===== src/rtl/even_parity_pkg.sv =====
// Shared types and defaults for the even-parity serial transmitter and its checker-side helpers.
package even_parity_pkg;

  localparam int DATA_W_DEF   = 4;
  localparam int BAUD_DIV_DEF = 1;

  typedef enum logic [2:0] {
    ST_IDLE,
    ST_START,
    ST_DATA,
    ST_PARITY,
    ST_STOP
  } state_e;

  // Counter width able to hold 0..n-1, never narrower than one bit.
  function automatic int cnt_w(input int n);
    return (n > 1) ? $clog2(n) : 1;
  endfunction

endpackage


===== src/rtl/even_parity_gen.sv =====
// Even-parity generator: XOR-reduce of a W-bit word, shared by transmitter and checker.
module even_parity_gen #(
  parameter int W = 4
) (
  input  logic [W-1:0] data_i,
  output logic         parity_o
);

  assign parity_o = ^data_i;

endmodule


===== src/rtl/even_parity_serial_tx.sv =====
// Serial framer: START, DATA_W data bits LSB first, even parity, STOP; each bit BAUD_DIV clocks.
// Optional macro PARITY_ERR_INJECT_EN adds err_inject to invert the parity of the accepted frame.
module even_parity_serial_tx
  import even_parity_pkg::*;
#(
  parameter int DATA_W   = DATA_W_DEF,
  parameter int BAUD_DIV = BAUD_DIV_DEF
) (
  input  logic              clk,
  input  logic              rst,
  input  logic [DATA_W-1:0] in_data,
  input  logic              in_valid,
  output logic              in_ready,
  output logic              tx,
  output logic              par_out,
  output logic              busy,
`ifdef PARITY_ERR_INJECT_EN
  input  logic              err_inject,
`endif
  output logic              frame_done
);

  localparam int BIT_W  = cnt_w(DATA_W);
  localparam int BAUD_W = cnt_w(BAUD_DIV);
  localparam logic [BIT_W-1:0]  BIT_LAST  = BIT_W'(DATA_W - 1);
  localparam logic [BAUD_W-1:0] BAUD_LAST = BAUD_W'(BAUD_DIV - 1);
  localparam logic [BAUD_W-1:0] BAUD_PRE  = BAUD_W'((BAUD_DIV > 1) ? BAUD_DIV - 2 : 0);

  state_e              state_q;
  logic [DATA_W-1:0]   data_q;
  logic [BIT_W-1:0]    bit_cnt_q;
  logic [BAUD_W-1:0]   baud_cnt_q;
  logic                tx_q;
  logic                par_q;
  logic                busy_q;
  logic                frame_done_q;
  logic                par_gen;
  logic                par_d;
  logic                inject;

`ifdef PARITY_ERR_INJECT_EN
  assign inject = err_inject;
`else
  assign inject = 1'b0;
`endif

  even_parity_gen #(.W(DATA_W)) u_par_gen (
    .data_i   (in_data),
    .parity_o (par_gen)
  );

  assign par_d      = par_gen ^ inject;
  assign in_ready   = (state_q == ST_IDLE) && !rst;
  assign tx         = tx_q;
  assign par_out    = par_q;
  assign busy       = busy_q;
  assign frame_done = frame_done_q;

  // data_q is a shift register: the next data bit to send always sits at bit 0.
  always_ff @(posedge clk) begin
    if (rst) begin
      state_q      <= ST_IDLE;
      data_q       <= '0;
      bit_cnt_q    <= '0;
      baud_cnt_q   <= '0;
      tx_q         <= 1'b1;
      par_q        <= 1'b0;
      busy_q       <= 1'b0;
      frame_done_q <= 1'b0;
    end else begin
      frame_done_q <= 1'b0;
      if (state_q == ST_IDLE) begin
        if (in_valid && in_ready) begin
          state_q    <= ST_START;
          data_q     <= in_data;
          par_q      <= par_d;
          bit_cnt_q  <= '0;
          baud_cnt_q <= '0;
          tx_q       <= 1'b0;
          busy_q     <= 1'b1;
        end
      end else if (baud_cnt_q != BAUD_LAST) begin
        baud_cnt_q   <= baud_cnt_q + 1'b1;
        frame_done_q <= (state_q == ST_STOP) && (baud_cnt_q == BAUD_PRE);
      end else begin
        baud_cnt_q <= '0;
        case (state_q)
          ST_START: begin
            state_q   <= ST_DATA;
            bit_cnt_q <= '0;
            tx_q      <= data_q[0];
            data_q    <= data_q >> 1;
          end
          ST_DATA: begin
            if (bit_cnt_q == BIT_LAST) begin
              state_q <= ST_PARITY;
              tx_q    <= par_q;
            end else begin
              bit_cnt_q <= bit_cnt_q + 1'b1;
              tx_q      <= data_q[0];
              data_q    <= data_q >> 1;
            end
          end
          ST_PARITY: begin
            state_q      <= ST_STOP;
            tx_q         <= 1'b1;
            frame_done_q <= (BAUD_DIV == 1);
          end
          ST_STOP: begin
            state_q <= ST_IDLE;
            tx_q    <= 1'b1;
            busy_q  <= 1'b0;
          end
          default: begin
            state_q <= ST_IDLE;
            tx_q    <= 1'b1;
            busy_q  <= 1'b0;
          end
        endcase
      end
    end
  end

endmodule


===== config.mk =====
export PLATFORM = asap7
export DESIGN_NAME = even_parity_serial_tx
export DESIGN_NICKNAME = d
export VERILOG_FILES = /design/src/rtl/even_parity_pkg.sv /design/src/rtl/even_parity_gen.sv /design/src/rtl/even_parity_serial_tx.sv
export SDC_FILE = /design/constraint.sdc
export NUM_CORES = 1
export LEC_CHECK = 0
export ABC_AREA = 1
export ABC_CLOCK_PERIOD_IN_PS = 413
export BUFFER_PORTS_ARGS = -buffer_cell BUFx4_ASAP7_75t_R
export CORE_MARGIN = 2
export CORE_UTILIZATION = 51
export CORNER = BC
export CTS_CLUSTER_DIAMETER = 30
export DETAILED_ROUTE_END_ITERATION = 8
export PLACE_DENSITY = 0.82
export SLEW_MARGIN = 20
export SYNTH_ARGS = -nofsm -noshare
export SYNTH_HDL_FRONTEND = slang
export SYNTH_SLANG_ARGS = --single-unit
export TNS_END_PERCENT = 10

===== constraint.sdc =====
# times in ps, capacitances in fF
create_clock -name clk -period 413 [get_ports clk]
set_clock_uncertainty 15 [all_clocks]
set_input_delay 20.65 -clock clk [delete_from_list [all_inputs] [get_ports clk]]
set_output_delay 20.65 -clock clk [all_outputs]
set_load 10 [all_outputs]

==> results of run 1 <==
## cell usage after synthesis (all sizes together)
cell type  instances  share of area, %
AND4               2               1.8
NOR2               6               5.2
AO21               4               3.1
OAI21             14                14
OR4                1              0.91
AOI21              8               8.3
XOR2               3               4.3
AND3               3               2.3
BUF                2               3.0
AOI211             1               1.6
DFFHQN            13                34
AND2               3               2.3
NAND2             10               8.3
INV               19               8.2
OA21               3               2.7
## sequential cells by signal, summed over array words and instances, names as in the netlist
name / count
state_q: 3
frame_done: 1
data_q: 4
bit_cnt_q: 2
par_out: 1
busy: 1
tx: 1
## power by group
part	switching (mW)	total (mW)	internal (mW)
clock network	0.0157	0.0286	0.0129
logic	0.0530	0.0821	0.0291
registers	0.00585	0.0668	0.0610
## tightest hold or removal path, cell delays in order
cell and delay, ps:
BUFx2 10, BUFx4 23, AOI21x1 8
## worst max-delay path by stage
stage,slack (ps),startpoint,to,cells past startpoint
after global routing,184,state_q[2]$_SDFFE_PP0P_,in_ready,4
after global placement,224,state_q[2]$_SDFFE_PP0P_,data_q[3]$_SDFFE_PP0P_,5
final,192,state_q[2]$_SDFFE_PP0P_,in_ready,4
after CTS,191,state_q[2]$_SDFFE_PP0P_,in_ready,4
after floorplan,231,state_q[2]$_SDFFE_PP0P_,data_q[0]$_SDFFE_PP0P_,5
after detailed placement,221,state_q[2]$_SDFFE_PP0P_,data_q[2]$_SDFFE_PP0P_,5
## routing by layer
metal,global-route usage (%),wire [µm],up-vias,part of all wire [%]
M7,0,0,-,0
M6,0,0,0,0
M5,0.916,6,0,3.3
M4,1.33,11,12,6.1
M3,6.99,98,28,54
M2,5.88,65,387,36
M1,-,-,324,-
## kinds of logic (layout without fill, tap and decap cells)
family                 after synthesis  count (layout)  share of synthesized area, %
AO/OA/AOI/OAI                       30              30                          30.1
XOR/XNOR                             3               3                          4.27
buffers and inverters               21              36                          11.1
flip-flops                          13              13                          33.6
AND/OR/NAND/NOR                     25              25                          20.8
## layout make-up
| class | instances | area, µm² | share of cell area, % |
|---|---|---|---|
| Timing Repair Buffer | 13 | 1.27 | 9.45 |
| Inverter | 19 | 0.919 | 6.84 |
| Tap cell | 32 | 0.933 | 6.95 |
| Multi-Input combinational cell | 58 | 6.23 | 46.4 |
| Sequential cell | 13 | 3.79 | 28.2 |
| Clock buffer | 4 | 0.292 | 2.17 |
## timing repair
action	CTS	global route
setup buffers	0	0
endpoints found under the hold margin	6	0
endpoints found under the setup margin	0	0
hold buffers	2	0
==> metrics.md, run 1 <==
| Metric | Value |
|---|---|
| Vias in the first global route | `719` |
| Yosys warns | `1` |
| Synth unique cells | `20` |
| Hpwl dp | `around 160 µm` |
| Crit path max-delay cell type | `DFFHQNx1` |
| Final ANT Viol Nets | `0` |
| Clk Tree Root Cell | `BUFx2` |
| Cts bufs inserted | `3` |
| First-pass GRT wire length | `between 300 and 400 µm` |
| CP Launch Type | `register` |
| Combined buffer and inverter count along the critical path | `1` |
| # Max-Cap Violations | `0` |
| Register area share after synthesis | `33.6%` |
| Commonest non-fill, non-tap cell in the layout | `INVx1` |
| DR iter-0 viols | `31` |
| Slew headroom | `73.1%` |
| Hold Path Stages | `3` |
| Vias | `751` |
| Tcrit/Tclk final | `53.5%` |
| Vias per inst | `5.40` |
| Hold endpoint | `data_q[3]$_SDFFE_PP0P_` |
| Final Cell Area | `13.4 µm²` |
| Nets | `~120` |
| Crit. End Element | `output port` |
| Fmax | `4520 MHz` |
| Fin. Hold Viols | `0` |
| Mapped Area | `11.3 µm²` |
| CTS sink cnt | `13` |
| Max Fanout on Critical Path | `9` |
| Worst Tran Pin Value | `86.0 ps` |
| Placed Instances | `133` |
| Final TNS setup | `0 ps` |
| Post-DP Area | `13.0 µm²` |
| R2r setup slk | `222 ps` |
| Fillers | `around 110` |
| Die area | `approximately 76 µm²` |
| Minimum clock period | `approximately 220 ps` |
| CP top delay family | `simple AND/OR/NAND/NOR gates` |
| RSZ-0062 raised after global routing | `false` |
| Mapped Cells | `just over 90` |
| Final Non-Filler Cells | `139` |
| Final hold slack | `3.71 ps` |
| Area grow syn2layout | `19.1%` |
| TritonCTS clock tree | `done` |
| Reg2Reg Depth | `5` |
| Setup-violating endpoint count in the final report | `0` |
| Die Ht | `8.70 µm` |
| Core area | `20.1 µm²` |
| Cells along the critical path | `NAND2x2 > NOR2x1 > AND2x2 > BUFx4` |
| Util after Layout | `66.9%` |
| Congestion Overflow GR | `0` |
| R2R Path End | `data_q[2]$_SDFFE_PP0P_` |
| Detailed Route WL | `181 µm` |
| H-tree depth | `1` |
| R2R Path Start | `state_q[2]$_SDFFE_PP0P_` |
| Initial core utilization | `56.2%` |
| VDD IR max | `about 4.5 mV` |
| Site Rows | `16` |
| WS Path Type | `reg -> out` |
| Wire length per cell | `~1.3 µm` |
| Crit path DAT | `185 ps` |
| Drt first pass iters | `2` |
| Setup WS pre-CTS | `221 ps` |
| Clock Path Buffers | `2` |
| ANT cells | `0` |
| Final worst slack | `192 ps` |
| Power per cell area | `13200 nW/µm²` |
| Worst hold path type | `in -> reg` |
| Clk slew on worst S/H paths | `18 ps` |
| Post_cts resized | `0` |
| Hold_sp | `rst` |
| Slew Viols, Final | `0` |
| CP required | `377 ps` |
| Total power | `between 150 and 200 µW` |
| Most frequent cells in the layout | `17 x INVx1, 14 x OAI21x1, 13 x DFFHQNx1` |
| CP peak stage delay | `~53 ps` |
| P_leak | `7.83 nW` |
| Port bufs | `11` |
| Die width | `8.70 µm` |
| Clock Latency Late Sink | `~30 ps` |
| Synth Area per Inst | `0.123 µm²` |
| DRC Markers | `0` |
| Status | `finished, final reports clean` |
| IO Pins | `12` |
| Seq cells post-synth | `13` |
| Largest net degree at the start of global routing | `10` |
| GPL Wtd Cong | `0.512` |
| GRT Util Overall | `3.15%` |
| Mapped Nets | `99` |
| Share of cells above drive strength 1 | `28.0%` |
Power figures use the tool's default switching activity.
==> run 2: changes to the inputs <==
- ABC_AREA: 1 -> 0
- ABC_CLOCK_PERIOD_IN_PS: 413 -> 190
- CORE_UTILIZATION: 51 -> 50
- PLACE_DENSITY: 0.82 -> 0.83
- clock period: 413 -> 190 ps (I/O delays scaled with it)
==> metrics.md, run 2 <==
| Metric | Value |
|---|---|
| Status | `finished, final reports clean (unchanged)` |
| Max reg flops | `4 (unchanged)` |
| Area grow syn2layout | `25.1% (was 19.1%)` |
| Clock share of power | `15.6% (was 16.1%)` |
| First-pass GRT wire length | `292 µm (was 314 µm)` |
| Vias in the first global route | `632 (was 719)` |
| GRT Util Overall | `3.02% (was 3.15%)` |
| Util after Layout | `68.8% (was 66.9%)` |
| Worst hold path type | `in -> reg (unchanged)` |
| # Max-Cap Violations | `0 (unchanged)` |
| Simple-Gate Fraction of Synth Area | `25.3% (was 20.8%)` |
| Hpwl dp | `138 µm (was 158 µm)` |
| Tcrit/Tclk final | `96.5%` |
| Most common cell in the netlist | `DFFHQNx1 (was INVx1)` |
| Share of the synthesized area in the top cell type | `34.8% (was 33.6%)` |
| TritonCTS clock tree | `done (unchanged)` |
| Cts bufs inserted | `3 (unchanged)` |
| Final ANT Viol Nets | `0 (unchanged)` |
| Max Fanout on Critical Path | `12 (was 9)` |
| Fillers | `92 (was 113)` |
| Commonest non-fill, non-tap cell in the layout | `BUFx4 (was INVx1)` |
| Most frequent cells in the layout | `11 x BUFx4, 10 x INVx1, 10 x DFFHQNx1, 10 x BUFx3, 9 x BUFx2 (was 17 x INVx1, 14 x OAI21x1, 13 x DFFHQNx1)` |
| Slew headroom | `90.5% (was 73.1%)` |
| Wire length per cell | `1.45 µm (was 1.30 µm)` |
| Clk Tree Root Cell | `BUFx2 (unchanged)` |
| Yosys warns | `1 (unchanged)` |
| Clk slew on worst S/H paths | `18 ps (about the same)` |
| Setup-violating endpoint count in the final report | `0 (unchanged)` |
| Total power | `401 µW (was 178 µW)` |
| Largest family of logic cells by synthesized area | `simple AND/OR/NAND/NOR gates (was compound AO/OA/AOI/OAI gates)` |
| Crit. End Element | `output port (unchanged)` |
| RSZ-0062 raised after global routing | `false (unchanged)` |
| WS Path Type | `reg -> out (unchanged)` |
| Area of the multi-input gates | `5.79 µm² (was 6.23 µm²)` |
| Net Sw Power | `146 µW (was 74.5 µW)` |
| Compound-Gate Fraction of Synth Area | `23.4% (was 30.1%)` |
| Detailed Route WL | `197 µm (was 181 µm)` |
| Congestion Overflow GR | `0 (unchanged)` |
| IO Pins | `12 (unchanged)` |
| Clock Path Buffers | `2 (unchanged)` |
| Die area | `75.2 µm² (was 75.7 µm²)` |
| Die width | `8.67 µm (was 8.70 µm)` |
| Crit path DAT | `159 ps (was 185 ps)` |
| Vias per inst | `5.89 (was 5.40)` |
| VDD IR max | `11.9 mV (was 4.54 mV)` |
| Share of cells above drive strength 1 | `55.8% (was 28.0%)` |
| WL M4 | `20 µm (was 11 µm)` |
| Placed Instances | `119 (was 133)` |
| Comb pwr share | `46.8% (was 46.2%)` |
| Final TNS setup | `0 ps (unchanged)` |
| Slew Viols, Final | `0 (unchanged)` |
| Adder-Cell Fraction of Synth Area | `0% (unchanged)` |
| M3 Wirelength | `88 µm (was 98 µm)` |
| Power per cell area | `29400 nW/µm² (was 13200 nW/µm²)` |
| Mapped Cells | `81 (was 92)` |
| DRC Markers | `0 (unchanged)` |
| Nets | `112 (was 115)` |
| Internal | `256 µW (was 103 µW)` |
| Switch share | `36.3% (was 42.0%)` |
| Drt first pass iters | `3 (was 2)` |
| Synth top area cells | `DFFHQNx1 35%, BUFx6f 6.7%, OA211x2 5.3%, AOI211x1 4.8%, NAND2x1 4.8% (was DFFHQNx1 34%, OAI21x1 14%, AOI21x1 8.3%, NAND2x1 7.0%, INVx1 6.6%)` |
| Mapped Nets | `88 (was 99)` |
| Initial core utilization | `55.0% (was 56.2%)` |
| Minimum clock period | `around 180 ps` |
| Largest net degree at the start of global routing | `13 (was 10)` |
| Fraction of registers with async set/reset | `0% (unchanged)` |
| GPL Wtd Cong | `0.495 (was 0.512)` |
| Synth top cells by count | `13 x DFFHQNx1, 10 x INVx1, 6 x NAND2x1, 5 x BUFx6f, 5 x OA211x2 (was 17 x INVx1, 14 x OAI21x1, 13 x DFFHQNx1, 9 x NAND2x1, 8 x AOI21x1)` |
| Reg area | `3.83 µm² (was 3.79 µm²)` |
| Register area share after synthesis | `34.8% (was 33.6%)` |
| Final Non-Filler Cells | `136 (was 139)` |
| Core area | `19.8 µm² (was 20.1 µm²)` |
| Fin. Hold Viols | `0 (unchanged)` |
| Seq cells post-synth | `13 (unchanged)` |
| Top reg by flops | `data_q (unchanged)` |
| Largest registers | `data_q x4, state_q x3, bit_cnt_q x2 (unchanged)` |
| Post-synth top area cell | `DFFHQNx1 (unchanged)` |
| Clock Latency Late Sink | `31 ps (was 30 ps)` |
| Setup WS pre-CTS | `17.7 ps (was 221 ps)` |
| CTS sink cnt | `13 (unchanged)` |
| M2 Wirelength | `77 µm (was 65 µm)` |
| XOR/XNOR share of the synthesized area | `4.41% (was 4.27%)` |
| Synth unique cells | `27 (was 20)` |
| ANT cells | `0 (unchanged)` |
| Worst Tran Pin Value | `30.4 ps (was 86.0 ps)` |
| CP required | `166 ps (was 377 ps)` |
| DR iter-0 viols | `16 (was 31)` |
| Final worst slack | `6.67 ps (was 192 ps)` |
| Port bufs | `11 (unchanged)` |
| Seq pwr share | `37.6% (was 37.7%)` |
| Vias | `801 (was 751)` |
| Synth Area per Inst | `0.135 µm² (was 0.123 µm²)` |
| P_leak | `9.04 nW (was 7.83 nW)` |
| H-tree depth | `1 (unchanged)` |
| Mapped Area | `10.9 µm² (was 11.3 µm²)` |
| Fmax | `5450 MHz` |
| CP Launch Type | `register (unchanged)` |
| Site Rows | `16 (unchanged)` |
| Die Ht | `8.67 µm (was 8.70 µm)` |
| Top_reg_cell synth | `DFFHQNx1 (unchanged)` |
-- run 2: cell types whose count changed after synthesis, moves of 3 or more --
cell,delta
AOI21x1,-5
OAI21x1,-13
OA211x2,+5
INVx1,-7
NAND2x1,-3
NOR2x1,-4
OR2x2,+4
BUFx6f,+5
-- run 2: kinds of logic (layout without fill, tap and decap cells) --
group	count (synthesis)	after routing
buffers and inverters	17	40
DFF	13	13
AOI/OAI and AO/OA	21	21
xor gates and xnor gates	3	3
and+or+nand+nor	27	27
-- run 2: critical path: stages (launching register included) --
cell and delay, ps:
DFFHQNx2 51, AND3x4 33, AND2x2 18, BUFx4 24
-- run 2: layout make-up --
type | count | share of cell area, %
inverters | 10 | 3.21
repair buffers | 26 | 17.3
multi-input cells | 51 | 42.4
well taps | 32 | 6.84
clock buffers | 4 | 2.14
flip-flops and latches | 13 | 28.1
-- run 2: path summary, 6_finish.rpt --
kind,from,endpoint,slack (ps),depth (start not counted)
worst max-delay path,state_q[2]$_SDFFE_PP0P_,in_ready,7,3
worst min-delay path,in_data[0],data_q[0]$_SDFFE_PP0P_,2,3
worst max register to register,state_q[0]$_SDFFE_PP0P_,data_q[0]$_SDFFE_PP0P_,16,5
worst min register to register,data_q[2]$_SDFFE_PP0P_,data_q[2]$_SDFFE_PP0P_,26,1
-- run 2: power by group through the flow --
stage	Clock (mW)	Sequential, mW	Combinational [mW]
detailed placement	0	0.157	0.167
global placement	0	0.157	0.166
CTS	0.0625	0.154	0.170
finish	0.0625	0.151	0.188
global route	0.0658	0.152	0.195
floorplan	0	0.148	0.167
-- run 2: what timing repair did --
action	in CTS	in global routing
cloned	0	0
setup buffers	0	8
hold endpoints to repair	7	0
hold buffers	5	0
resized for setup	3	0
setup endpoints to repair	1	1
-- run 2: routing by layer --
metal | vias to the layer above | track usage [%]
M1 | 320 | -
M2 | 414 | 6.76
M3 | 49 | 4.98
M4 | 16 | 1.65
M5 | 2 | 1.51
M6 | 0 | 0
M7 | - | 0
-- run 2: stage by stage --
| step | cell area [µm²] | hold slack (ps) |
|---|---|---|
| after detailed placement | 12.2 | 11.1 |
| after CTS | 12.9 | 1.85 |
| after global routing | 13.6 | 0.581 |
| after global placement | 12.2 | 10.8 |
| final | 13.6 | 2.18 |
| after floorplan | 10.9 | 0.804 |
